[src/rtl/blackjack_game_ctrl_if.sv]
// blackjack_game_ctrl_if: card request/valid and shuffle handshake between the game sequencer and the deck block.
interface blackjack_game_ctrl_if;
    logic       cardReq;
    logic       cardValid;
    logic [3:0] cardValue;
    logic       deckLow;
    logic       deckReady;
    logic       shuffleReq;
    modport master (output cardReq, shuffleReq, input cardValid, cardValue, deckLow, deckReady);
    modport slave  (input cardReq, shuffleReq, output cardValid, cardValue, deckLow, deckReady);
endinterface

[src/rtl/blackjack_game_ctrl.sv]
// blackjack_game_ctrl: round sequencer that fetches cards, scores both hands and decides the outcome.
// Define DEALER_HITS_SOFT17_EN to make the dealer draw on a soft 17.
module blackjack_game_ctrl #(
    parameter int DEALER_STAND = 17
) (
    input  logic                  clk,
    input  logic                  rst,
    input  logic                  dealBtn_i,
    input  logic                  hitBtn_i,
    input  logic                  standBtn_i,
    blackjack_game_ctrl_if.master deck,
    output logic [2:0]            state_o,
    output logic [4:0]            playerHand_o,
    output logic [4:0]            dealerHand_o,
    output logic [1:0]            displayState_o,
    output logic                  resetToReshuffle_o
);
    typedef enum logic [2:0] {IDLE = 3'd0, DEAL = 3'd1, PLAYER_TURN = 3'd2, DEALER_TURN = 3'd3, END_GAME = 3'd4, LOAD = 3'd5} state_t;
    typedef enum logic [1:0] {LOSE = 2'd0, TIE = 2'd1, WIN = 2'd2, BJ = 2'd3} outcome_t;
    localparam logic [4:0] STAND = 5'(DEALER_STAND);

    state_t     state_q, state_d;
    outcome_t   disp_q, disp_d;
    logic [4:0] p_hard_q, p_hard_d, d_hard_q, d_hard_d, d_first_q, d_first_d;
    logic       p_ace_q, p_ace_d, d_ace_q, d_ace_d;
    logic [2:0] cnt_q, cnt_d;
    logic       req_q, req_d, shuf_q, shuf_d, resh_q, resh_d;
    logic [4:0] p_best, d_best, pts;
    logic       acc, to_player, d_draw, is_ace;

    assign p_best    = (p_ace_q && p_hard_q <= 5'd11) ? p_hard_q + 5'd10 : p_hard_q;
    assign d_best    = (d_ace_q && d_hard_q <= 5'd11) ? d_hard_q + 5'd10 : d_hard_q;
    assign pts       = (deck.cardValue > 4'd10) ? 5'd10 : {1'b0, deck.cardValue};
    assign is_ace    = deck.cardValue == 4'd1;
    assign acc       = req_q && deck.cardValid && deck.cardValue != 4'd0;
    assign to_player = state_q == PLAYER_TURN || (state_q == DEAL && !cnt_q[0]);
`ifdef DEALER_HITS_SOFT17_EN
    assign d_draw = d_best < STAND || (d_ace_q && d_hard_q == 5'd7);
`else
    assign d_draw = d_best < STAND;
`endif

    always_comb begin
        state_d   = state_q;
        disp_d    = disp_q;
        p_hard_d  = p_hard_q;
        p_ace_d   = p_ace_q;
        d_hard_d  = d_hard_q;
        d_ace_d   = d_ace_q;
        d_first_d = d_first_q;
        cnt_d     = cnt_q;
        req_d     = req_q;
        shuf_d    = 1'b0;
        resh_d    = resh_q;
        if (acc) begin
            req_d    = 1'b0;
            p_hard_d = to_player ? p_hard_q + pts : p_hard_q;
            p_ace_d  = p_ace_q | (to_player & is_ace);
            d_hard_d = to_player ? d_hard_q : d_hard_q + pts;
            d_ace_d  = d_ace_q | (!to_player & is_ace);
            cnt_d    = (state_q == DEAL) ? cnt_q + 3'd1 : cnt_q;
            if (state_q == DEAL && cnt_q == 3'd1) d_first_d = is_ace ? 5'd11 : pts;
        end
        // Every decision below is taken only while no fetch is outstanding, i.e. on the updated sums.
        case (state_q)
            IDLE: if (dealBtn_i) begin
                state_d = resh_q ? LOAD : DEAL;
                shuf_d  = resh_q;
            end
            LOAD: if (deck.deckReady) begin
                state_d = DEAL;
                resh_d  = 1'b0;
            end
            DEAL: if (!req_q) begin
                if (cnt_q != 3'd4) req_d = 1'b1;
                else if (p_best == 5'd21) begin
                    state_d = END_GAME;
                    disp_d  = (d_best == 5'd21) ? TIE : BJ;
                end else state_d = PLAYER_TURN;
            end
            PLAYER_TURN: if (!req_q) begin
                if (p_best > 5'd21) begin
                    state_d = END_GAME;
                    disp_d  = LOSE;
                end else if (p_best == 5'd21 || standBtn_i) state_d = DEALER_TURN;
                else if (hitBtn_i) req_d = 1'b1;
            end
            DEALER_TURN: if (!req_q) begin
                if (d_draw) req_d = 1'b1;
                else begin
                    state_d = END_GAME;
                    disp_d  = (d_best > 5'd21 || p_best > d_best) ? WIN : (p_best == d_best) ? TIE : LOSE;
                end
            end
            END_GAME: if (dealBtn_i) begin
                state_d = IDLE;
                resh_d  = resh_q | deck.deckLow;
            end
            default: state_d = IDLE;
        endcase
        if (state_d == DEAL && state_q != DEAL) begin
            p_hard_d  = 5'd0;
            p_ace_d   = 1'b0;
            d_hard_d  = 5'd0;
            d_ace_d   = 1'b0;
            d_first_d = 5'd0;
            cnt_d     = 3'd0;
        end
    end

    always_ff @(posedge clk or posedge rst) begin
        if (rst) begin
            state_q   <= IDLE;
            disp_q    <= LOSE;
            p_hard_q  <= 5'd0;
            p_ace_q   <= 1'b0;
            d_hard_q  <= 5'd0;
            d_ace_q   <= 1'b0;
            d_first_q <= 5'd0;
            cnt_q     <= 3'd0;
            req_q     <= 1'b0;
            shuf_q    <= 1'b0;
            resh_q    <= 1'b1;
        end else begin
            state_q   <= state_d;
            disp_q    <= disp_d;
            p_hard_q  <= p_hard_d;
            p_ace_q   <= p_ace_d;
            d_hard_q  <= d_hard_d;
            d_ace_q   <= d_ace_d;
            d_first_q <= d_first_d;
            cnt_q     <= cnt_d;
            req_q     <= req_d;
            shuf_q    <= shuf_d;
            resh_q    <= resh_d;
        end
    end

    assign deck.cardReq       = req_q;
    assign deck.shuffleReq    = shuf_q;
    assign state_o            = state_q;
    assign playerHand_o       = p_best;
    assign dealerHand_o       = (state_q == DEAL || state_q == PLAYER_TURN) ? d_first_q : d_best;
    assign displayState_o     = disp_q;
    assign resetToReshuffle_o = resh_q;
endmodule

[src/flat_wrapper.sv]
// flat-port wrapper written by rule: the top's interface ports become plain ports
module blackjack_game_ctrl_flat 
#(
    parameter int DEALER_STAND = 17
)
  (clk, rst, dealBtn_i, hitBtn_i, standBtn_i, state_o, playerHand_o, dealerHand_o, displayState_o, resetToReshuffle_o, deck_cardReq, deck_shuffleReq, deck_cardValid, deck_cardValue, deck_deckLow, deck_deckReady);
  blackjack_game_ctrl_if deck_i ();
  input  logic clk;
  input  logic rst;
  input  logic dealBtn_i;
  input  logic hitBtn_i;
  input  logic standBtn_i;
  output logic [2:0] state_o;
  output logic [4:0] playerHand_o;
  output logic [4:0] dealerHand_o;
  output logic [1:0] displayState_o;
  output logic resetToReshuffle_o;
  output wire logic [$bits(deck_i.cardReq)-1:0] deck_cardReq;
  output wire logic [$bits(deck_i.shuffleReq)-1:0] deck_shuffleReq;
  input wire logic [$bits(deck_i.cardValid)-1:0] deck_cardValid;
  input wire logic [$bits(deck_i.cardValue)-1:0] deck_cardValue;
  input wire logic [$bits(deck_i.deckLow)-1:0] deck_deckLow;
  input wire logic [$bits(deck_i.deckReady)-1:0] deck_deckReady;
  assign deck_cardReq = deck_i.cardReq;
  assign deck_shuffleReq = deck_i.shuffleReq;
  assign deck_i.cardValid = deck_cardValid;
  assign deck_i.cardValue = deck_cardValue;
  assign deck_i.deckLow = deck_deckLow;
  assign deck_i.deckReady = deck_deckReady;
  blackjack_game_ctrl #(.DEALER_STAND(DEALER_STAND)) u_core (.clk(clk), .rst(rst), .dealBtn_i(dealBtn_i), .hitBtn_i(hitBtn_i), .standBtn_i(standBtn_i), .deck(deck_i), .state_o(state_o), .playerHand_o(playerHand_o), .dealerHand_o(dealerHand_o), .displayState_o(displayState_o), .resetToReshuffle_o(resetToReshuffle_o));
endmodule
[config.mk]
export PLATFORM = asap7
export DESIGN_NAME = blackjack_game_ctrl_flat
export DESIGN_NICKNAME = d
export VERILOG_FILES = /design/src/rtl/blackjack_game_ctrl_if.sv /design/src/rtl/blackjack_game_ctrl.sv /design/src/flat_wrapper.sv
export SDC_FILE = /design/constraint.sdc
export NUM_CORES = 1
export LEC_CHECK = 0
export BUFFER_PORTS_ARGS = -buffer_cell BUFx4_ASAP7_75t_R
export CORE_UTILIZATION = 53
export CORNER = TC
export CTS_CLUSTER_SIZE = 8
export DETAILED_ROUTE_END_ITERATION = 7
export PLACE_DENSITY_LB_ADDON = 0.3
export SYNTH_ARGS = -nofsm -noshare
export SYNTH_HDL_FRONTEND = slang
export SYNTH_SLANG_ARGS = --single-unit
[constraint.sdc]
# times in ps, capacitances in fF
create_clock -name clk -period 320 [get_ports clk]
set_clock_uncertainty 20 [all_clocks]
set_input_delay 16 -clock clk [delete_from_list [all_inputs] [get_ports clk]]
set_output_delay 16 -clock clk [all_outputs]
set_load 0.5 [all_outputs]
======== Word-level counts from Yosys, hierarchy flattened ========
Index checks and enable logic that the tools add are counted.
word-level totals
  memories kept ........................... 0
  register bits after elaboration ......... 28
  bits in latches ......................... 0
  memory bits (read-only) ................. 0
  input port bits ......................... 12
  output and inout port bits .............. 18
  memory bits (writable) .................. 0
cells by class
  add/subtract/negate cells ............... 5
  shift-type cells ........................ 0
  multipliers ............................. 0
  $lt $le $gt $ge ......................... 7
  bitwise logic cells ..................... 5
  reductions and logical operators ........ 27
  div/mod/pow operators ................... 0
  multiplexer cells ....................... 60
  equality and inequality tests ........... 23
operators with widths
  operator                                                                number
  5-bit two-way mux                                                       13
  3-bit two-way mux                                                       15
  1-bit two-way mux                                                       18
  2-bit two-way mux                                                       9
  3-bit case mux with 6 select lines                                      1
  2-bit != test (second input constant)                                   8
  5-bit by 4-bit adder with 5-bit output (second input constant)          2
  5-bit adder                                                             2
  5-bit equality test (second input constant)                             2
  5-bit > comparator (second input constant)                              2
  5-bit by 4-bit <= comparator with 1-bit output (second input constant)  2
  2-bit nonzero test                                                      5
  3-bit by 1-bit equality test with 1-bit output (second input constant)  3
  2-bit AND reduction                                                     4
  8-bit AND reduction                                                     1
  1-bit logical AND                                                       7
  3-bit by 2-bit equality test with 1-bit output (second input constant)  2
  3-bit equality test (second input constant)                             2
  2-bit case mux with 3 select lines                                      1
  5-bit equality test                                                     1
  5-bit > comparator                                                      1
  5-bit less-than comparator (second input constant)                      1
  4-bit by 1-bit equality test with 1-bit output (second input constant)  1
  4-bit > comparator (second input constant)                              1
  15 further kinds                                                        23

======== Longest topological paths before layout ========
Gate-level depths: netlist of run 1.
  depth after elaboration ................. 13
  depth in mapped cells ................... 10

======== Least setup slack after synthesis of run 1 ========
OpenSTA, ideal clock, no wires.
  path type ............................... flip-flop to flip-flop
  start point ............................. register u_core.d_hard_q[0]
  end point ............................... register u_core.d_hard_q[3]
  setup slack ............................. -22.0 ps
  cell stages (with the launch flop) ...... 10
  data arrival time ....................... 313.5 ps
  clock period less this slack ............ 342.0 ps
  cells stage by stage .................... DFFASRHQNx1 > BUFx2 > INVx1 > AND2x2 > FAx1 > INVx1 > FAx1 > FAx1 > OR3x1 > OA211x2
between the ends
  longest elaborated chain between the ends .. 11
RTL lines
  element                                                               line                        text
  from (decl)                                                           blackjack_game_ctrl.sv:24   logic [4:0] p_hard_q, p_hard_d, d_hard_q, d_hard_d, d_first_q, d_first_d;
  from (signal assigned)                                                blackjack_game_ctrl.sv:129  d_hard_q <= d_hard_d;
  5-bit by 4-bit <= comparator with 1-bit output                        blackjack_game_ctrl.sv:32   assign d_best = (d_ace_q && d_hard_q <= 5'd11) ? d_hard_q + 5'd10 : d_hard_q;
  1-bit logical AND                                                     blackjack_game_ctrl.sv:32
  5-bit two-way mux                                                     blackjack_game_ctrl.sv:32
  5-bit less-than comparator                                            blackjack_game_ctrl.sv:40   assign d_draw = d_best < STAND;
  3-bit two-way mux                                                     blackjack_game_ctrl.sv:89   if (d_draw) req_d = 1'b1;
  3-bit two-way mux                                                     blackjack_game_ctrl.sv:88   DEALER_TURN: if (!req_q) begin
  3-bit case mux with 6 select lines                                    blackjack_game_ctrl.sv:65   case (state_q)
  3-bit by 1-bit equality test with 1-bit output                        blackjack_game_ctrl.sv:101  if (state_d == DEAL && state_q != DEAL) begin
  1-bit logical AND                                                     blackjack_game_ctrl.sv:101
  2-bit != test (no line) / 2-bit nonzero test (equally long branches)  -
  2-bit AND reduction (no line)                                         -
Parallel ways exist; a longest one is shown, timed or not. The select of a mux whose other input is x is not followed.
A chain may end at the register's enable or synchronous reset.

======== Final worst setup path of run 1 ========
  start point ............................. register u_core.d_hard_q[2]
  end point ............................... register u_core.disp_q[0] (netlist: u_core.displayState_o[0])
between the ends
  longest elaborated chain between the ends .. 9
RTL lines
  element                                                           line                        text
  5-bit by 4-bit <= comparator with 1-bit output                    blackjack_game_ctrl.sv:32
  1-bit logical AND                                                 blackjack_game_ctrl.sv:32
  5-bit two-way mux *                                               blackjack_game_ctrl.sv:32
  5-bit > comparator / 5-bit equality test (equally long branches)  blackjack_game_ctrl.sv:92   disp_d = (d_best > 5'd21 || p_best > d_best) ? WIN : (p_best == d_best) ? TIE : LOSE;
  1-bit logical OR / 1-bit two-way mux (equally long branches)      blackjack_game_ctrl.sv:92
  2-bit two-way mux                                                 blackjack_game_ctrl.sv:92
  2-bit two-way mux                                                 blackjack_game_ctrl.sv:89
  2-bit two-way mux                                                 blackjack_game_ctrl.sv:88
  2-bit case mux with 3 select lines                                blackjack_game_ctrl.sv:65
  to (signal assigned)                                              blackjack_game_ctrl.sv:126  disp_q <= disp_d;
  to (decl)                                                         blackjack_game_ctrl.sv:23   outcome_t disp_q, disp_d;
Mark *: on every way between the ends. The rest lies on a longest branch, timed or not. The select of a mux whose other input is x is not followed.

==> flow_metrics.env, run 1 <==
export IMPL_setup_tns_ps=-276
export IMPL_period_minus_slack_ps=348
export IMPL_ys_types=45
export IMPL_design_core_area_um2=61.7
export IMPL_clk_latency_ps=53
export IMPL_track_usage_pct=10.3
export IMPL_ir_worst_vdd_mv=5.55
export IMPL_n_fill_cell=313
export IMPL_synth_comb_area_leader="simple AND/OR/NAND/NOR gates"
export IMPL_yosys_area_share_simple_pct=26.4
export IMPL_viasPerCell=6.40
export IMPL_nets=413
export IMPL_grt_max_degree=18
export IMPL_synth_area_leaders="DFFASRHQNx1, OA211x2, AO21x1, OA21x2, NAND2x1"
export IMPL_synthXorXnorAreaFrac_pct=4.40
export IMPL_setup_viol=25
export IMPL_drtIter0Drc=72
export IMPL_rsz0062_at_grt="true"
export IMPL_wl_per_cell_um=1.77
export IMPL_cap_violations=0
export IMPL_numPortBuffers=29
export IMPL_relSlewSlack_pct=82.1
export IMPL_placed_area_um2=42.7
export IMPL_ys_ff_latch=27
export IMPL_synthToLayoutAreaGrowth_pct=42.0
export IMPL_globalplace_congestion=0.591
export IMPL_finalInstanceArea_um2=47.1
export IMPL_violations="negative setup slack"
export IMPL_avgSynthCellArea_um2=0.129
export IMPL_crit_arrival_ps=367
export IMPL_path_clk_slew_ps=48
export IMPL_path_cells="BUFx3 -> OA211x2 -> XNOR2x2 -> BUFx3 -> XOR2x2 -> AND4x1 -> AND3x1 -> OA21x2"
export IMPL_async_flop_share_pct=100
export IMPL_clock_sinks=27
export IMPL_ys_flop_type="DFFASRHQNx1"
export IMPL_clockRootBuffer="BUFx2"
export IMPL_hold_path_class="primary input to flop"
export IMPL_drc_errors=0
export IMPL_path_common_cell="BUFx3"
export IMPL_synth_compound_area_share_pct=23.4
export IMPL_grt_pass1_wl_um=1300
export IMPL_finalMaxSlewViolations=0
export IMPL_seq_area_frac_synth_pct=30.9
export IMPL_ant_nets=0
export IMPL_leakage_nw=42.4
export IMPL_yosys_area_share_adder_pct=4.48
export IMPL_dieArea_um2=98.2
export IMPL_totalWireLength_um=802
export IMPL_worstSetupStartpointType="flop"
export IMPL_synth_largest_area_cell="DFFASRHQNx1"
export IMPL_fin_crit_sh_pct=109
export IMPL_worstSetupPathType="flop to flop"
export IMPL_overflow=0
export IMPL_via_count=2895
export IMPL_cts_path_max_buffers=2
export IMPL_grt_pass1_vias=2853
export IMPL_synth_top_area_share_pct=30.9
export IMPL_cp_required_ps=339
export IMPL_syn_area_um2=33.2
export IMPL_dp_hpwl_um=581
export IMPL_cp_slowest_cell="DFFASRHQNx1"
export IMPL_design_power_total_mw=1.00
export IMPL_worstPathMaxFanout=4
export IMPL_die_y_um=9.91
export IMPL_antenna_cells=0
export IMPL_hold_viol=0
export IMPL_synth_cells=257
export IMPL_cts_buffers_inserted=3
export IMPL_cts_tree="done"
export IMPL_fin_ws_ps=-28.1
export IMPL_initial_core_util_pct=53.7
export IMPL_setup_worst_path_end_class="flop"
export IMPL_fmax_ghz=2.87
export IMPL_pre_cts_slack_ps=-13.8
export IMPL_p_per_area_mw_per_mm2=21300
export IMPL_die_w_um=9.91
export IMPL_rows=29
export IMPL_dr_pass1_iters=4
export IMPL_critPathMaxStageDelay_ps=84
export IMPL_htreeDepth=1
export IMPL_synth_warning_count=1
export IMPL_io_pins=30
export IMPL_worst_slew_pin_slew_ps=57.3
export IMPL_status="finished, violations left"
export IMPL_drive_gt1_share_pct=53.6
## kinds of logic after synthesis
logic type / after synthesis
AND/OR/NAND/NOR: 91
flip-flops: 27
adder cells (fa/ha/maj): 8
other: 1
AO/OA/AOI/OAI: 69
XOR/XNOR: 9
buffers and inverters: 52
## flip-flops by register name, indices dropped and copies added (netlist names)
| name | cells |
|---|---|
| u_core.d_hard_q | 5 |
| u_core.p_hard_q | 5 |
| u_core.d_first_q | 4 |
| u_core.cnt_q | 3 |
| u_core.state_o | 3 |
| u_core.displayState_o | 2 |
| u_core.d_ace_q | 1 |
| u_core.deck.cardReq | 1 |
| u_core.deck.shuffleReq | 1 |
| u_core.p_ace_q | 1 |
| u_core.resetToReshuffle_o | 1 |
## path summary, 6_finish.rpt
path / startpoint / endpoint / slack [ps] / cells past startpoint
worst max-delay path: u_core.d_hard_q[2]$_DFFE_PP0P_ / u_core.displayState_o[0]$_DFFE_PP0P_ / -28 / 8
worst min-delay path: deck_cardValue[0] / u_core.p_ace_q$_DFFE_PP0P_ / 6 / 4
worst max register to register: u_core.d_hard_q[2]$_DFFE_PP0P_ / u_core.displayState_o[0]$_DFFE_PP0P_ / -28 / 8
worst min register to register: u_core.displayState_o[0]$_DFFE_PP0P_ / u_core.displayState_o[0]$_DFFE_PP0P_ / 48 / 2
max in group asynchronous: rst / u_core.p_hard_q[3]$_DFFE_PP0P_ / 205 / 7
min in group asynchronous: rst / u_core.resetToReshuffle_o$_DFFE_PP1P_ / 15 / 6
## where the power goes
group / switching (mW) / internal [mW] / total [mW]
Combinational: 0.326 / 0.443 / 0.769
Sequential: 0.0387 / 0.140 / 0.179
Clock: 0.0312 / 0.0229 / 0.0540
## cell usage after synthesis (3+ instances only)
| cell | count |
|---|---|
| DFFASRHQNx1 | 27 |
| INVx1 | 27 |
| AO21x1 | 18 |
| NAND2x1 | 16 |
| OA21x2 | 15 |
| AND3x1 | 14 |
| OA211x2 | 14 |
| OR3x1 | 13 |
| AND2x2 | 10 |
| BUFx3 | 9 |
| NOR2x1 | 9 |
| AND4x1 | 7 |
| XNOR2x2 | 7 |
| FAx1 | 6 |
| OAI21x1 | 6 |
| AOI21x1 | 5 |
| BUFx2 | 5 |
| OR4x1 | 5 |
| BUFx6f | 4 |
| INVx2 | 4 |
| AND2x4 | 3 |
| AND3x2 | 3 |
## cell type report
| cell class | instances | area [µm²] | share of cell area (%) |
|---|---|---|---|
| repair buffers | 124 | 11.8 | 25.1 |
| flip-flops and latches | 27 | 10.2 | 21.7 |
| clock buffers | 4 | 0.423 | 0.898 |
| multi-input cells | 178 | 20.0 | 42.5 |
| inverters | 34 | 1.74 | 3.68 |
| tie cells | 27 | 1.18 | 2.51 |
| well taps | 58 | 1.69 | 3.59 |
## worst max-delay path, delay by kind of cell, from the launching register on
kind            cells  cell delay (ps)
simple gates        2               62
xor+xnor            2               61
flops               1               84
compound gates      2               54
buf+inv             2               52
## per-layer routing
metal  vias to the layer above  track usage (%)  routed length (µm)
M5                           0             3.41                  31
M3                         178             23.8                 450
M6                           0                0                   0
M1                        1124                -                   -
M4                          35             2.15                  80
M7                           -                0                   0
M2                        1558             20.4                 239
## per-stage QoR
step	utilization [%]	std cells	hold slack, ps
after floorplan	-	283	17.0
after global placement	69.2	412	27.2
after global routing	76.3	452	4.37
final	76.3	452	5.85
after detailed placement	69.2	412	27.8
after CTS	73.7	441	1.64
## repair_timing
action,CTS,global route
endpoints found under the setup margin,26,28
gates resized for setup,10,15
hold buffers,14,1
gates cloned,1,0
setup buffers,12,10
hold endpoints to repair,16,1
pin swaps,23,16
## placed cells by master (no fill, tap or decap), types with 3 or more instances in the layout
master	instances
AND2x2	10
AND2x4	3
AND3x1	12
AND3x2	3
AND4x1	7
AO21x1	17
AOI21x1	5
BUFx2	18
BUFx3	68
BUFx4	25
BUFx4f	4
BUFx6f	12
DFFASRHQNx1	27
FAx1	6
INVx1	24
INVx2	7
NAND2x1	15
NOR2x1	7
NOR2x2	4
OA211x2	14
OA21x2	15
OAI21x1	6
OR3x1	12
OR4x1	5
TIEHIx1	27
XNOR2x2	7
(Power assumes the default switching activity.)
==> run 2, diff against run 1 <==
==> constraint.sdc (replaced) <==
# times in ps, capacitances in fF
create_clock -name clk -period 320 [get_ports clk]
set_clock_uncertainty 20 [all_clocks]
set_input_delay 64 -clock clk [delete_from_list [all_inputs] [get_ports clk]]
set_output_delay 64 -clock clk [all_outputs]
set_load 0.5 [all_outputs]
==> run 2 against run 1 <==
Compared with the run above: critical endpoint is now dealerHand_o[1]; wire length is 2.1% lower; total power is 2.4% higher; sequential power hardly changed; die area stayed put; via count is 1.3% higher; critical path type is now flop to output port; fmax is 7.6% lower; largest power group unchanged; highest routed layer unchanged; design area is 0.43% higher; flip-flop and latch count stayed put; cell count is 0.22% higher; the run still ends with negative setup slack unresolved; worst setup slack worse by 29 ps; core utilization is 0.33 points higher.
==> flow_metrics.env, run 2 (same netlist as run 1, synthesis figures left out) <==
export IMPL_status="finished, violations left"
export IMPL_violations="negative setup slack"
export IMPL_switchingPower_mw=0.402
export IMPL_fmax_ghz=2.65
export IMPL_path_cells="BUFx3 -> OA211x2 -> XNOR2x2 -> OR3x1 -> OAI21x1 -> BUFx4f"
export IMPL_highest_layer="M5"
export IMPL_totalWireLength_um=785
export IMPL_initial_core_util_pct=53.7
export IMPL_design_power_total_mw=1.03
export IMPL_cts_path_max_buffers=2
export IMPL_wl_per_cell_um=1.73
export IMPL_cap_violations=0
export IMPL_drtIter0Drc=74
export IMPL_cts_hold_fix_buffers=0
export IMPL_cp_depth=6
export IMPL_period_minus_slack_ps=377
export IMPL_reg_top3="u_core.d_hard_q (5), u_core.p_hard_q (5), u_core.d_first_q (4)"
export IMPL_die_y_um=9.91
export IMPL_io_pins=30
export IMPL_cp_slowest_cell="DFFASRHQNx1"
export IMPL_worstSetupStartpointType="flop"
export IMPL_ir_worst_vdd_mv=4.84
export IMPL_crit_family="flip-flops"
export IMPL_htreeDepth=1
export IMPL_hold_path_class="primary input to async pin"
export IMPL_clk_latency_ps=53
export IMPL_setup_viol=31
export IMPL_crit_buf_inv=2
export IMPL_fin_ws_ps=-56.8
export IMPL_clockRootBuffer="BUFx2"
export IMPL_crit_arrival_ps=293
export IMPL_rsz0062_at_grt="true"
export IMPL_layout_commonest_cell="BUFx3"
export IMPL_overflow=0
export IMPL_dieArea_um2=98.2
export IMPL_dr_pass1_iters=4
export IMPL_grt_pass1_vias=2735
export IMPL_wl_m3_um=443
export IMPL_pwr_share_seq_pct=17.2
export IMPL_leakage_nw=44.1
export IMPL_grt_pass1_wl_um=1230
export IMPL_grt_max_degree=18
export IMPL_finalMaxSlewViolations=0
export IMPL_comb_power_share_pct=78.6
export IMPL_dp_hpwl_um=570
export IMPL_wl_m2_um=251
export IMPL_p_per_area_mw_per_mm2=21700
export IMPL_setup_worst_path_end_class="output port"
export IMPL_rows=29
export IMPL_design_core_area_um2=61.7
export IMPL_critPathMaxStageDelay_ps=85
export IMPL_hold_viol=0
export IMPL_pre_cts_slack_ps=-49.1
export IMPL_fin_crit_sh_pct=118
export IMPL_final_cells=453
export IMPL_globalplace_congestion=0.573
export IMPL_worstPathMaxFanout=4
export IMPL_dp_cells=414
export IMPL_track_usage_pct=9.71
export IMPL_cts_buffers_inserted=3
export IMPL_synthToLayoutAreaGrowth_pct=42.6
export IMPL_drive_gt1_share_pct=53.7
export IMPL_layout_common_cells="BUFx3, DFFASRHQNx1, TIEHIx1"
export IMPL_swShare_pct=39.2
export IMPL_p_clk_share_pct=4.2
export IMPL_antenna_cells=0
export IMPL_relSlewSlack_pct=72.2
export IMPL_die_w_um=9.91
export IMPL_nets=414
export IMPL_ant_nets=0
export IMPL_worstRegToRegCells=9
export IMPL_viasPerCell=6.47
export IMPL_worst_slew_pin_slew_ps=89.0
export IMPL_numPortBuffers=29
export IMPL_m4_length_um=69
export IMPL_cp_required_ps=236
export IMPL_internal_power_mw=0.624
export IMPL_cts_tree="done"
export IMPL_drc_errors=0
export IMPL_path_clk_slew_ps=47
export IMPL_clock_sinks=27
export IMPL_via_count=2933
export IMPL_worstSetupPathType="flop to output port"
==> run 2: changes by cell type in the layout (fill, tap and decap cells not counted), moves of 2 or more <==
cell and change:
BUFx3 +19, BUFx2 -14, BUFx4 -3, AND2x2 -2, AND2x4 +2, AO21x1 -2, AO21x2 +2
==> run 2: worst paths after layout <==
path,start,to,slack (ps)
hold / removal,rst,u_core.displayState_o[0]$_DFFE_PP0P_,9
max in group asynchronous,rst,u_core.d_hard_q[4]$_DFFE_PP0P_,192
setup / recovery,u_core.d_hard_q[2]$_DFFE_PP0P_,dealerHand_o[1],-57
hold reg to reg,u_core.displayState_o[0]$_DFFE_PP0P_,u_core.displayState_o[0]$_DFFE_PP0P_,47
setup reg to reg,u_core.d_hard_q[2]$_DFFE_PP0P_,u_core.displayState_o[0]$_DFFE_PP0P_,-43
min in group clk,dealBtn_i,u_core.deck.shuffleReq$_DFF_PP0_,29
==> run 2: timing repair <==
action,CTS,global route
hold endpoints to repair,0,0
gates resized for setup,21,5
setup buffers,25,9
pin swaps,26,16
gates cloned,1,0
setup endpoints to repair,28,32
==> run 2: cell type report <==
class                           count  area [µm²]
Inverter                           34        1.76
Tap cell                           58        1.69
Sequential cell                    27        10.2
Timing Repair Buffer              125        12.1
Clock buffer                        4       0.292
Fill cell                         301        14.4
Tie cell                           27        1.18
Multi-Input combinational cell    178        20.0
==> run 2: power groups by stage <==
stage / Combinational, mW / Clock [mW] / Sequential (mW)
after floorplan: 0.481 / 0 / 0.180
after global placement: 0.656 / 0 / 0.184
after detailed placement: 0.662 / 0 / 0.184
after CTS: 0.765 / 0.0428 / 0.176
after global routing: 0.833 / 0.0454 / 0.178
final: 0.807 / 0.0430 / 0.176
==> run 2: layer usage <==
layer | global-route usage, % | vias to the layer above
M1 | - | 1126
M2 | 19.0 | 1617
M3 | 23.0 | 165
M4 | 2.19 | 25
M5 | 2.37 | 0
M6 | 0 | 0
M7 | 0 | -
==> run 2: per-stage QoR <==
stage          util, %  instance area (µm²)  hold slack (ps)  setup TNS (ps)
2_1_floorplan        -                 34.5             48.5            -130
3_3_place_gp      69.7                 43.0             50.8            -354
3_5_place_dp      69.7                 43.0             51.2            -409
4_1_cts           75.0                 46.3             9.84            -647
5_1_grt           76.6                 47.3             10.3            -945
6_report          76.6                 47.3             8.60            -778
